<file path="config.mk">
export PLATFORM = ihp-sg13g2
export DESIGN_NAME = divider
export DESIGN_NICKNAME = d
export VERILOG_FILES = /design/src/rtl/divider_pkg.sv /design/src/rtl/divider_step.sv /design/src/rtl/divider.sv
export SDC_FILE = /design/constraint.sdc
export NUM_CORES = 1
export LEC_CHECK = 0
export BUFFER_PORTS_ARGS = -buffer_cell sg13g2_buf_2
export CAP_MARGIN = 20
export CELL_PAD_IN_SITES_DETAIL_PLACEMENT = 0
export CELL_PAD_IN_SITES_GLOBAL_PLACEMENT = 1
export CORE_MARGIN = 20
export CORE_UTILIZATION = 45
export CTS_CLUSTER_SIZE = 7
export DETAILED_ROUTE_END_ITERATION = 8
export PLACE_DENSITY = 0.78
export SLEW_MARGIN = 0
export SYNTH_ARGS = -nofsm -noshare
export SYNTH_HDL_FRONTEND = slang
export SYNTH_HIERARCHICAL = 1
export SYNTH_SLANG_ARGS = --single-unit
</file>
<file path="constraint.sdc">
create_clock -name clk -period 2.15 [get_ports clk]
set_input_delay 0.1075 -clock clk [delete_from_list [all_inputs] [get_ports clk]]
set_output_delay 0.1075 -clock clk [all_outputs]
set_load 0.02 [all_outputs]
</file>
<file path="src/rtl/divider_pkg.sv">
// Shared constants, state type and saturation helper for the divider.
package divider_pkg;

    localparam int unsigned CDF_W    = 8;
    localparam int unsigned NUM_W    = 16;
    localparam int unsigned ITER_CNT = 16;
    localparam int unsigned SCALE    = 255;

    // Iteration counter width and trial-remainder width (divisor width plus the shifted-in bit)
    localparam int unsigned CNT_W = $clog2(ITER_CNT);
    localparam int unsigned REM_W = CDF_W + 1;

    typedef enum logic [1:0] {
        LOAD,
        ITER,
        DONE
    } state_e;

    // Clamp a widened quotient to the 8-bit output range
    function automatic logic [CDF_W-1:0] saturate(input logic [NUM_W:0] value);
        if (|value[NUM_W:CDF_W]) begin
            return '1;
        end
        return value[CDF_W-1:0];
    endfunction

endpackage

</file>
<file path="src/rtl/divider_step.sv">
// One restoring-division step: shift a numerator bit into the partial remainder,
// trial-subtract the divisor, keep the difference when it does not go negative.
module divider_step
    import divider_pkg::*;
(
    input  logic [CDF_W-1:0] rem_i,
    input  logic             num_bit_i,
    input  logic [CDF_W-1:0] denom_i,
    output logic [CDF_W-1:0] rem_o,
    output logic             q_bit_o
);

    logic [REM_W-1:0] trial;

    assign trial   = {rem_i, num_bit_i};
    assign q_bit_o = (trial >= {1'b0, denom_i});
    // After a successful subtract the remainder is below the divisor, so it fits in CDF_W bits
    assign rem_o   = CDF_W'(q_bit_o ? (trial - {1'b0, denom_i}) : trial);

endmodule

</file>
<file path="src/rtl/divider.sv">
// Free-running normaliser: g_out = floor(cdf_in * 255 / DENOM), recomputed every
// 18 cycles (LOAD, 16 x ITER, DONE) with an iterative restoring divider.
// Optional macro DIVIDER_ROUND_EN: round to nearest (ties up) instead of truncating.
module divider
    import divider_pkg::*;
#(
    parameter logic [CDF_W-1:0] DENOM = 8'd16
) (
    input  logic             clk,
    input  logic             reset,
    input  logic [CDF_W-1:0] cdf_in,
    output logic [CDF_W-1:0] g_out
);

    state_e           state_q;
    logic [CNT_W-1:0] cnt_q;
    logic [NUM_W-1:0] num_q;
    logic [CDF_W-1:0] rem_q;
    logic [NUM_W-1:0] quo_q;

    logic [CDF_W-1:0] step_rem;
    logic             step_q;
    logic             round_inc;
    logic [NUM_W:0]   quo_adj;
    logic [CDF_W-1:0] result;

    divider_step u_step (
        .rem_i     (rem_q),
        .num_bit_i (num_q[NUM_W-1]),
        .denom_i   (DENOM),
        .rem_o     (step_rem),
        .q_bit_o   (step_q)
    );

`ifdef DIVIDER_ROUND_EN
    // Round up when the final remainder is at least half the divisor
    assign round_inc = ({rem_q, 1'b0} >= {1'b0, DENOM});
`else
    assign round_inc = 1'b0;
`endif

    // Final result: optional rounding, then saturation; a zero divisor pins the output high
    always_comb begin
        quo_adj = {1'b0, quo_q} + {{NUM_W{1'b0}}, round_inc};
        if (DENOM == '0) begin
            result = '1;
        end else begin
            result = saturate(quo_adj);
        end
    end

    // Sequencer: LOAD captures the sample, ITER produces one quotient bit per cycle, DONE publishes
    always_ff @(posedge clk) begin
        if (reset) begin
            state_q <= LOAD;
            cnt_q   <= '0;
            num_q   <= '0;
            rem_q   <= '0;
            quo_q   <= '0;
            g_out   <= '0;
        end else begin
            unique case (state_q)
                LOAD: begin
                    num_q   <= NUM_W'(cdf_in) * NUM_W'(SCALE);
                    rem_q   <= '0;
                    quo_q   <= '0;
                    cnt_q   <= '0;
                    state_q <= ITER;
                end
                ITER: begin
                    num_q <= {num_q[NUM_W-2:0], 1'b0};
                    rem_q <= step_rem;
                    quo_q <= {quo_q[NUM_W-2:0], step_q};
                    // Counter wraps back to zero on the last step
                    cnt_q <= cnt_q + CNT_W'(1);
                    if (cnt_q == CNT_W'(ITER_CNT - 1)) begin
                        state_q <= DONE;
                    end
                end
                DONE: begin
                    g_out   <= result;
                    state_q <= LOAD;
                end
                default: begin
                    state_q <= LOAD;
                end
            endcase
        end
    end

    // The output only moves on the DONE edge
    a_g_out_stable : assert property (
        @(posedge clk) disable iff (reset) (state_q != DONE) |=> $stable(g_out)
    );

    // The counter is idle outside ITER
    a_cnt_idle : assert property (
        @(posedge clk) disable iff (reset) (state_q != ITER) |-> (cnt_q == '0)
    );

endmodule

</file>
==> results.json, run 1 <==
{
  "dieArea_mm2": 0.0346,
  "end_kind": "register",
  "cts.path.max_buffers": 2,
  "pre_cts_ws_ns": -0.113,
  "core_area_mm2": 0.0203,
  "final_nets": 1087,
  "port_buffers": 17,
  "area_growth_pct": 31.1,
  "ant_nets": 0,
  "grt_pass1_vias": 6030,
  "drt_iter0_drc": 383,
  "track_usage": 0.0850,
  "ir_worst_vdd_mv": 7.19,
  "slowest_stage": "a221oi_1",
  "fin_cells": 1077,
  "r2r_slack_ns": 0.54,
  "finalMaxSlewViolations": 0,
  "route.detailed.drc": 0,
  "synth_seq_cells": 54,
  "skew_ns": 0.00397,
  "metal2_length_um": 11600,
  "hold_buffers": 0,
  "synth_comb_area_leader": "simple AND/OR/NAND/NOR gates",
  "outcome": "complete, no violations",
  "cts-root-buf": "buf_8",
  "syn_inst": 771,
  "drv_fanout": 0,
  "cts_made_buffers": 9,
  "dr.pass1.iters": 4,
  "min_path_type": "in -> reg",
  "clkLatencyLatePin_ns": 0.17,
  "worst_pin_slew_ns": 0.411,
  "critPathKind": "in -> reg",
  "clock_sinks": 54,
  "powerDensity_mw_per_mm2": 257,
  "final_cell_mix": "200 x buf_1, 67 x inv_1, 64 x o21ai_1",
  "fp-row-count": 37,
  "ys_warn_count": 4,
  "drive_above_1_share": 0.106,
  "ys_types": 37,
  "grt_max_degree": 10,
  "htree_num_levels": 3,
  "muxShareOfSynthArea": 0.0248,
  "avgViaCountPerCell": 5.84,
  "cp.arrival_ns": 2.14,
  "routabilityCongestion": 0.509,
  "antenna_found_initial": 0,
  "well_tap_count": 0,
  "routedWlPerCell_um": 20.6,
  "hold_viol_final": 0,
  "crit_path_max_incr_delay_ns": 0.25,
  "timing.fmax_mhz": 480,
  "synth-simple-area-share": 0.288,
  "fp.dieH_um": 186,
  "synth-compound-area-share": 0.241,
  "stdcell_area_mm2": 0.0126,
  "synth.yosys.seq_area_share": 0.276,
  "setup_viol": 0,
  "vias": 6295,
  "placed_cells_incl_taps": 1039,
  "crit_chain": "buf_4 > xnor2_1 > buf_8 > buf_1 > xnor2_1 > buf_1 > xnor2_1 > xor2_1 > a221oi_1 > o21ai_1 > nand2_1 > a221oi_1 > a221oi_1 > xnor2_1 > a21o_1",
  "cp.required_ns": 2.21,
  "utilization": 0.618,
  "grt_pass1_wl_um": 35300,
  "netlist_area_mm2": 0.00958,
  "period_minus_slack_ns": 2.08,
  "routed_wirelength_um": 22200,
  "tritoncts": "built",
  "relSlewSlack": 0.836,
  "leakage_nw": 547,
  "timing.setup.tns_ns": 0,
  "period_share": 0.968,
  "place_area_mm2": 0.0117,
  "grt.overflow.total": 0,
  "layout_commonest_cell": "buf_1",
  "start_util": 0.471,
  "ios": 18,
  "start_kind": "input pin",
  "wl_metal4_um": 1050,
  "dpl.hpwl_um": 17900,
  "critPathMaxFanout": 6,
  "synth.avg_cell_area_um2": 12.4,
  "die_w_um": 186,
  "num_antenna_cells": 0,
  "crit_top_cell": "xnor2_1",
  "nFillCells": 1153,
  "clk_pin_slew_ns": 0.03,
  "rsz0062_at_grt": "true",
  "synthXorXnorAreaFrac": 0.0818,
  "wl_metal3_um": 9540,
  "max_cap_viol_count": 0,
  "maxUsedRoutingLayer": "Metal4",
  "worst_slack_ns": 0.0679
}
[flip-flops by register name, indices dropped and copies added (netlist names)]
register,count
cnt_q,4
g_out,8
quo_q,16
state_q,2
rem_q,8
num_q,16
[Yosys cell counts]
| cell | instances | area share |
|---|---|---|
| or3_2 | 1 | 0.0015 |
| nand2_1 | 62 | 0.047 |
| a21o_1 | 21 | 0.028 |
| a22oi_1 | 44 | 0.050 |
| and4_1 | 4 | 0.0061 |
| buf_16 | 1 | 0.0047 |
| xnor2_1 | 43 | 0.065 |
| nor4_1 | 16 | 0.018 |
| nand3b_1 | 8 | 0.011 |
| nor2b_1 | 22 | 0.021 |
| and2_1 | 12 | 0.011 |
| a221oi_1 | 36 | 0.055 |
| a21oi_2 | 2 | 0.0030 |
| buf_2 | 1 | 0.00095 |
| tielo | 1 | 0.00076 |
| xor2_1 | 11 | 0.017 |
| nand3_1 | 25 | 0.024 |
| o21ai_1 | 64 | 0.061 |
| or2_1 | 9 | 0.0085 |
| a21o_2 | 1 | 0.0015 |
| mux2_1 | 12 | 0.023 |
| nor2_1 | 64 | 0.048 |
| mux2_2 | 1 | 0.0021 |
| a21oi_1 | 46 | 0.044 |
| buf_1 | 57 | 0.043 |
| nor4_2 | 2 | 0.0045 |
| and3_1 | 11 | 0.015 |
| or3_1 | 3 | 0.0040 |
| nand4_1 | 4 | 0.0045 |
| inv_1 | 67 | 0.038 |
| tiehi | 1 | 0.00076 |
| nor3_1 | 32 | 0.030 |
| nand2b_1 | 29 | 0.027 |
| dfrbpq_1 | 54 | 0.28 |
| or4_1 | 2 | 0.0030 |
| or4_2 | 1 | 0.0017 |
| nor2b_2 | 1 | 0.0013 |
[kinds of logic after synthesis]
group,after synthesis
AND/OR/NAND/NOR,308
flip-flops,54
XOR/XNOR,54
AO/OA/AOI/OAI,214
other,2
buffers and inverters,126
multiplexers,13
[final timing paths]
check	startpoint	end	depth (start not counted)
min reg2reg	g_out[1]	g_out[1]	2
max	cdf_in[4]	num_q[11]	15
min	reset	num_q[10]	4
max reg2reg	rem_q[3]	rem_q[5]	9
[area by class of cell]
type	count	area [µm²]	area share
flip-flops and latches	54	2650	0.211
multi-input cells	589	6190	0.493
clock buffers	9	212	0.0169
clock inverters	2	10.9	0.000867
inverters	67	368	0.0293
repair buffers	278	2570	0.205
tie cells	78	566	0.0451
[what timing repair did]
action	4_1_cts	5_1_grt
endpoints found under the setup margin	0	7
resized for setup	0	59
setup buffers	0	27
[power by group]
part | switching, W | internal, W
clock | 0.000235 | 0.000311
combinational | 0.000652 | 0.000586
sequential | 0.0000172 | 0.00143
total | 0.000904 | 0.00233
[metrics by stage]
| stage | hold WS, ns | total power (W) |
|---|---|---|
| finish | 0.201 | 0.00323 |
| floorplan | 0.278 | 0.00218 |
| CTS | 0.201 | 0.00311 |
| global route | 0.216 | 0.00340 |
| global placement | 0.290 | 0.00252 |
| detailed placement | 0.291 | 0.00256 |
[worst max-delay path: cells and delay by family]
| family | cells | cell delay (ns) |
|---|---|---|
| xor+xnor | 5 | 0.65 |
| simple gates | 1 | 0.13 |
| compound gates | 5 | 0.86 |
| buf+inv | 4 | 0.40 |
[per-layer routing]
layer   vias to the layer above  track usage
Metal5                        -            0
Metal4                        0      0.00196
Metal3                      202        0.136
Metal2                     2818        0.210
Metal1                     3275            -
(Power assumes the default switching activity.)
==> run 2: changes to the inputs <==
--- a/config.mk
+++ b/config.mk
@@ -14,6 +14,7 @@
 export CTS_CLUSTER_SIZE = 7
 export DETAILED_ROUTE_END_ITERATION = 8
 export PLACE_DENSITY = 0.78
+export RECOVER_POWER = 25
 export SLEW_MARGIN = 0
 export SYNTH_ARGS = -nofsm -noshare
 export SYNTH_HDL_FRONTEND = slang
==> run 2 against run 1 <==
Via count barely moved. Clock skew barely moved. Sequential share of layout area barely moved. Combinational power barely moved. Sequential cell count did not move. Largest cell class unchanged. Highest routed layer unchanged.
==> results.json, run 2 (same netlist as run 1, synthesis figures left out) <==
{
  "outcome": "complete, no violations",
  "dr.pass1.iters": 4,
  "drive_above_1_share": 0.0984,
  "routedWlPerCell_um": 20.6,
  "min_path_type": "in -> reg",
  "hold_viol_final": 0,
  "cts.path.max_buffers": 2,
  "htree_num_levels": 3,
  "worst_slack_ns": 0.0676,
  "core_area_mm2": 0.0203,
  "final_nets": 1087,
  "num_antenna_cells": 0,
  "routabilityCongestion": 0.509,
  "grt_pass1_vias": 6030,
  "timing.setup.tns_ns": 0,
  "multi_input_area_mm2": 0.00619,
  "critPathKind": "in -> reg",
  "metal2_length_um": 11600,
  "cts-root-buf": "buf_8",
  "well_tap_count": 0,
  "powerDensity_mw_per_mm2": 257,
  "largest_registers": "num_q: 16 flops, quo_q: 16 flops",
  "finalMaxSlewViolations": 0,
  "grt.overflow.total": 0,
  "pre_cts_ws_ns": -0.113,
  "r2r_start": "rem_q[3]",
  "rsz0062_at_grt": "true",
  "cp.required_ns": 2.21,
  "skew_ns": 0.00384,
  "leakage_nw": 547,
  "fp-row-count": 37,
  "ant_nets": 0,
  "clock_sinks": 54,
  "fp.dieH_um": 186,
  "timing.critical_path.from": "cdf_in[4]",
  "regArea_mm2": 0.00265,
  "fin_cells": 1077,
  "nFillCells": 1158,
  "dieArea_mm2": 0.0346,
  "ios": 18,
  "avgViaCountPerCell": 5.85,
  "relSlewSlack": 0.836,
  "period_share": 0.969,
  "antenna_found_initial": 0,
  "end_kind": "register",
  "timing.fmax_mhz": 480,
  "max_cap_viol_count": 0,
  "utilization": 0.617,
  "cts_made_buffers": 9,
  "vias": 6297,
  "drv_fanout": 0,
  "critPathMaxFanout": 6,
  "routed_wirelength_um": 22200,
  "grt_max_degree": 10,
  "start_util": 0.471,
  "place_area_mm2": 0.0117,
  "area_growth_pct": 31.0,
  "stdcell_area_mm2": 0.0125,
  "port_buffers": 17,
  "track_usage": 0.0850,
  "clk_pin_slew_ns": 0.03,
  "final_cell_mix": "208 x buf_1, 67 x inv_1, 64 x o21ai_1",
  "die_w_um": 186,
  "wl_metal3_um": 9570,
  "cp.arrival_ns": 2.14,
  "layout_commonest_cell": "buf_1",
  "dpl.hpwl_um": 17900,
  "grt_pass1_wl_um": 35300,
  "route.detailed.drc": 0,
  "drt_iter0_drc": 387,
  "min_from": "reset",
  "clkLatencyLatePin_ns": 0.17,
  "worst_pin_slew_ns": 0.411,
  "tritoncts": "built",
  "wl_metal4_um": 1020,
  "period_minus_slack_ns": 2.08,
  "ir_worst_vdd_mv": 7.19,
  "setup_viol": 0,
  "start_kind": "input pin",
  "placed_cells_incl_taps": 1039
}
run 2: path summary, 6_finish.rpt:
kind                    end  slack [ns]  cells past startpoint
setup / recovery  num_q[11]        0.07                     15
hold / removal    num_q[10]        0.20                      4
setup reg to reg   rem_q[5]        0.54                      9
hold reg to reg    g_out[1]        0.30                      2
run 2: routing by layer:
layer	share of wire	vias up	track usage
Metal2	0.52	2825	0.210
Metal5	0	-	0
Metal1	-	3276	-
Metal4	0.046	0	0.00196
Metal3	0.43	196	0.136
run 2: metrics by stage:
stage / hold slack (ns) / power [W]
after floorplan: 0.278 / 0.00218
after global placement: 0.290 / 0.00252
after detailed placement: 0.291 / 0.00256
after CTS: 0.201 / 0.00311
after global routing: 0.216 / 0.00340
final: 0.201 / 0.00323
run 2: report_power, final:
group	total, W	internal [W]	switching, W
Sequential	0.00145	0.00143	0.0000171
Combinational	0.00124	0.000586	0.000652
Clock	0.000547	0.000311	0.000235
run 2: repair_timing:
action / in CTS / in global routing
hold buffers: 0 / 0
setup buffers: 0 / 27
setup endpoints to repair: 0 / 7
resized for setup: 0 / 59
run 2: critical path: stages:
cell and delay (ns):
buf_4 0.09, xnor2_1 0.11, buf_8 0.11, buf_1 0.08
xnor2_1 0.11, buf_1 0.12, xnor2_1 0.13, xor2_1 0.17
a221oi_1 0.14, o21ai_1 0.21, nand2_1 0.13, a221oi_1 0.25
a221oi_1 0.14, xnor2_1 0.13, a21o_1 0.12
run 2: area by class of cell:
| type | instances | area share |
|---|---|---|
| Sequential cell | 54 | 0.211 |
| Clock inverter | 2 | 0.000868 |
| Multi-Input combinational cell | 589 | 0.493 |
| Timing Repair Buffer | 278 | 0.204 |
| Tie cell | 78 | 0.0451 |
| Inverter | 67 | 0.0294 |
| Clock buffer | 9 | 0.0169 |
==> run 3: changes to the inputs <==
--- a/config.mk
+++ b/config.mk
@@ -5,15 +5,16 @@
 export SDC_FILE = /design/constraint.sdc
 export NUM_CORES = 1
 export LEC_CHECK = 0
+export ABC_AREA = 1
 export BUFFER_PORTS_ARGS = -buffer_cell sg13g2_buf_2
 export CAP_MARGIN = 20
 export CELL_PAD_IN_SITES_DETAIL_PLACEMENT = 0
 export CELL_PAD_IN_SITES_GLOBAL_PLACEMENT = 1
 export CORE_MARGIN = 20
-export CORE_UTILIZATION = 45
+export CORE_UTILIZATION = 44
 export CTS_CLUSTER_SIZE = 7
 export DETAILED_ROUTE_END_ITERATION = 8
-export PLACE_DENSITY = 0.78
+export PLACE_DENSITY = 0.77
 export RECOVER_POWER = 25
 export SLEW_MARGIN = 0
 export SYNTH_ARGS = -nofsm -noshare
==> run 3 against run 2 <==
Clock skew increased by 0.0014 ns. Critical path depth increased by 8. Largest cell class unchanged. Largest power group unchanged. Synthesized cell count decreased by 18%. Sequential share of layout area increased by 9.1 points. Die area decreased by 12%. Maximum frequency increased by 8.1%. First-iteration DRC count decreased by 57%. Count of clock-buffer cells in the layout unchanged. Via count decreased by 37%. Non-clock buffer count decreased by 219. Critical endpoint is now num_q[12].
==> results.json, run 3 <==
{
  "final_cell_mix": "100 x nand2_1, 69 x inv_1, 63 x nor2_1",
  "fp.dieH_um": 174,
  "synth.top_cell.area_share": 0.333,
  "metal2_length_um": 7590,
  "track_usage": 0.0594,
  "period_share": 0.896,
  "rr_worst_depth": 17,
  "ir_worst_vdd_mv": 5.71,
  "synth-main-ff-cell": "dfrbpq_1",
  "dpl.hpwl_um": 10900,
  "synth.avg_cell_area_um2": 12.6,
  "grt_pass1_wl_um": 21900,
  "area_growth_pct": 10.3,
  "routed_wirelength_um": 13100,
  "final_nets": 756,
  "rr_endpoint": "rem_q[1]",
  "start_kind": "input pin",
  "grt_pass1_vias": 3922,
  "sw_frac_of_total": 0.300,
  "p_sw_w": 0.000902,
  "powerDensity_mw_per_mm2": 342,
  "clkLatencyLatePin_ns": 0.23,
  "r2r_slack_ns": 0.54,
  "syn_inst": 630,
  "grt.overflow.total": 0,
  "hold_buffers": 0,
  "timing.setup.tns_ns": 0,
  "start_util": 0.462,
  "ys_warn_count": 4,
  "setup_viol": 0,
  "yosysTopAreaCell": "dfrbpq_1",
  "worst_pin_slew_ns": 0.316,
  "r2r_start": "rem_q[1]",
  "cp.required_ns": 2.25,
  "routabilityCongestion": 0.474,
  "wl_metal3_um": 5190,
  "clk_pin_slew_ns": 0.05,
  "layout_commonest_cell": "nand2_1",
  "timing.fmax_mhz": 519,
  "p_comb_frac": 0.373,
  "synth_seq_cells": 54,
  "ys_types": 32,
  "synthTopCellsByCount": "105 x nand2_1, 68 x inv_1, 63 x nor2_1",
  "min_path_type": "in -> reg",
  "stdcell_area_mm2": 0.00878,
  "dr.pass1.iters": 4,
  "largest_registers": "num_q: 16 flops, quo_q: 16 flops",
  "grt_max_degree": 9,
  "antenna_found_initial": 0,
  "leakage_nw": 550,
  "critPathKind": "in -> reg",
  "num_antenna_cells": 0,
  "synth.most_common_cell": "nand2_1",
  "vias": 3937,
  "ant_nets": 0,
  "synth_area_leaders": "dfrbpq_1 33%, nand2_1 9.6%, xnor2_1 7.7%",
  "critPathMaxFanout": 8,
  "cp.arrival_ns": 2.02,
  "seqPwrFrac": 0.506,
  "hold_viol_final": 0,
  "skew_ns": 0.00523,
  "hold_end": "state_q[0]",
  "finalMaxSlewViolations": 0,
  "cts_made_buffers": 9,
  "htree_num_levels": 3,
  "outcome": "complete, no violations",
  "wl_metal4_um": 267,
  "min_path_cells": 2,
  "place_area_mm2": 0.00860,
  "drive_above_1_share": 0.123,
  "well_tap_count": 0,
  "intPower_w": 0.00210,
  "drt_iter0_drc": 167,
  "die_w_um": 174,
  "cts.path.max_buffers": 2,
  "clkPwrFrac": 0.121,
  "tritoncts": "built",
  "fp-row-count": 34,
  "core_area_mm2": 0.0172,
  "max_cap_viol_count": 0,
  "port_buffers": 17,
  "relSlewSlack": 0.874,
  "avgViaCountPerCell": 5.28,
  "dieArea_mm2": 0.0304,
  "cts-root-buf": "buf_4",
  "synth.yosys.seq_area_share": 0.333,
  "min_from": "reset",
  "netlist_area_mm2": 0.00796,
  "clock_sinks": 54,
  "ios": 18,
  "drv_fanout": 0,
  "fin_hold_ws_ns": 0.0646,
  "end_kind": "register",
  "timing.critical_path.from": "cdf_in[1]",
  "route.detailed.drc": 0,
  "routedWlPerCell_um": 17.5,
  "period_minus_slack_ns": 1.93
}
run 3: cell count changes in the layout (fill, tap and decap cells not counted), sizes merged, moves of 11 or more:
cell / change
buf: -219
and3: -11
nor4: -18
o21ai: -31
a21o: -21
a221oi: -28
mux2: -13
nand3: +18
a22oi: -13
and2: -12
nand2: +78
nor3: -30
run 3: cell families after synthesis:
logic type                Yosys count  share of synthesized area
AOI/OAI and AO/OA                 123                      0.160
DFF                                54                      0.333
other                               2                    0.00182
and+or+nand+nor                   300                      0.319
buffers and inverters             100                     0.0937
xor gates and xnor gates           51                     0.0931
run 3: metal layers:
layer | track usage | vias to the layer above | part of all wire
Metal3 | 0.0870 | 43 | 0.40
Metal4 | 0 | 0 | 0.020
Metal2 | 0.159 | 1645 | 0.58
Metal5 | 0 | - | 0
Metal1 | - | 2249 | -
run 3: per-stage QoR:
step	std cells	setup slack [ns]	util	total power, W
floorplan	699	0.295	-	0.00244
global placement	732	-0.0238	0.500	0.00264
detailed placement	732	-0.0651	0.500	0.00266
CTS	743	0.182	0.508	0.00302
global route	746	-0.000841	0.510	0.00321
finish	746	0.224	0.510	0.00301
run 3: worst max path at each step:
stage                end  slack (ns)  depth (start not counted)
2_1_floorplan  num_q[15]        0.30                         23
3_3_place_gp   num_q[12]       -0.02                         26
3_5_place_dp   num_q[12]       -0.07                         26
4_1_cts        num_q[12]        0.18                         26
5_1_grt        num_q[12]     -0.0008                         23
6_report       num_q[12]        0.22                         23
run 3: power by group through the flow:
stage | logic, W | registers, W | clock network, W
6_report | 0.00112 | 0.00152 | 0.000362
5_1_grt | 0.00127 | 0.00153 | 0.000414
2_1_floorplan | 0.000905 | 0.00153 | 0
4_1_cts | 0.00112 | 0.00152 | 0.000381
3_5_place_dp | 0.00112 | 0.00154 | 0
3_3_place_gp | 0.00110 | 0.00154 | 0
run 3: timing repair:
item / in CTS / in global routing
setup buffers: 0 / 3
gates resized for setup: 0 / 8
endpoints found under the setup margin: 0 / 4
run 3: critical path, stage by stage:
cell	delay (ns)
buf_2	0.10
inv_2	0.06
nand2_2	0.09
nand2_2	0.07
nand2_1	0.06
nand2_1	0.06
nand2_2	0.08
a21oi_2	0.12
nand2b_2	0.12
nand3_1	0.13
nand2_2	0.07
nand2_2	0.06
a21oi_1	0.11
nand2b_1	0.12
nand2_2	0.06
inv_1	0.07
nand2_2	0.07
o21ai_1	0.10
nand2_1	0.06
nand2_1	0.04
xnor2_1	0.09
nand2_1	0.07
a21oi_1	0.09
run 3: area by class of cell:
| type | instances | area [µm²] |
|---|---|---|
| fill | 1069 | 8440 |
| multi-input combinational | 474 | 4570 |
| sequential | 54 | 2650 |
| tie | 71 | 515 |
| inverter | 77 | 452 |
| timing repair buffer | 59 | 448 |
| clock buffer | 9 | 131 |
| clock inverter | 2 | 10.9 |
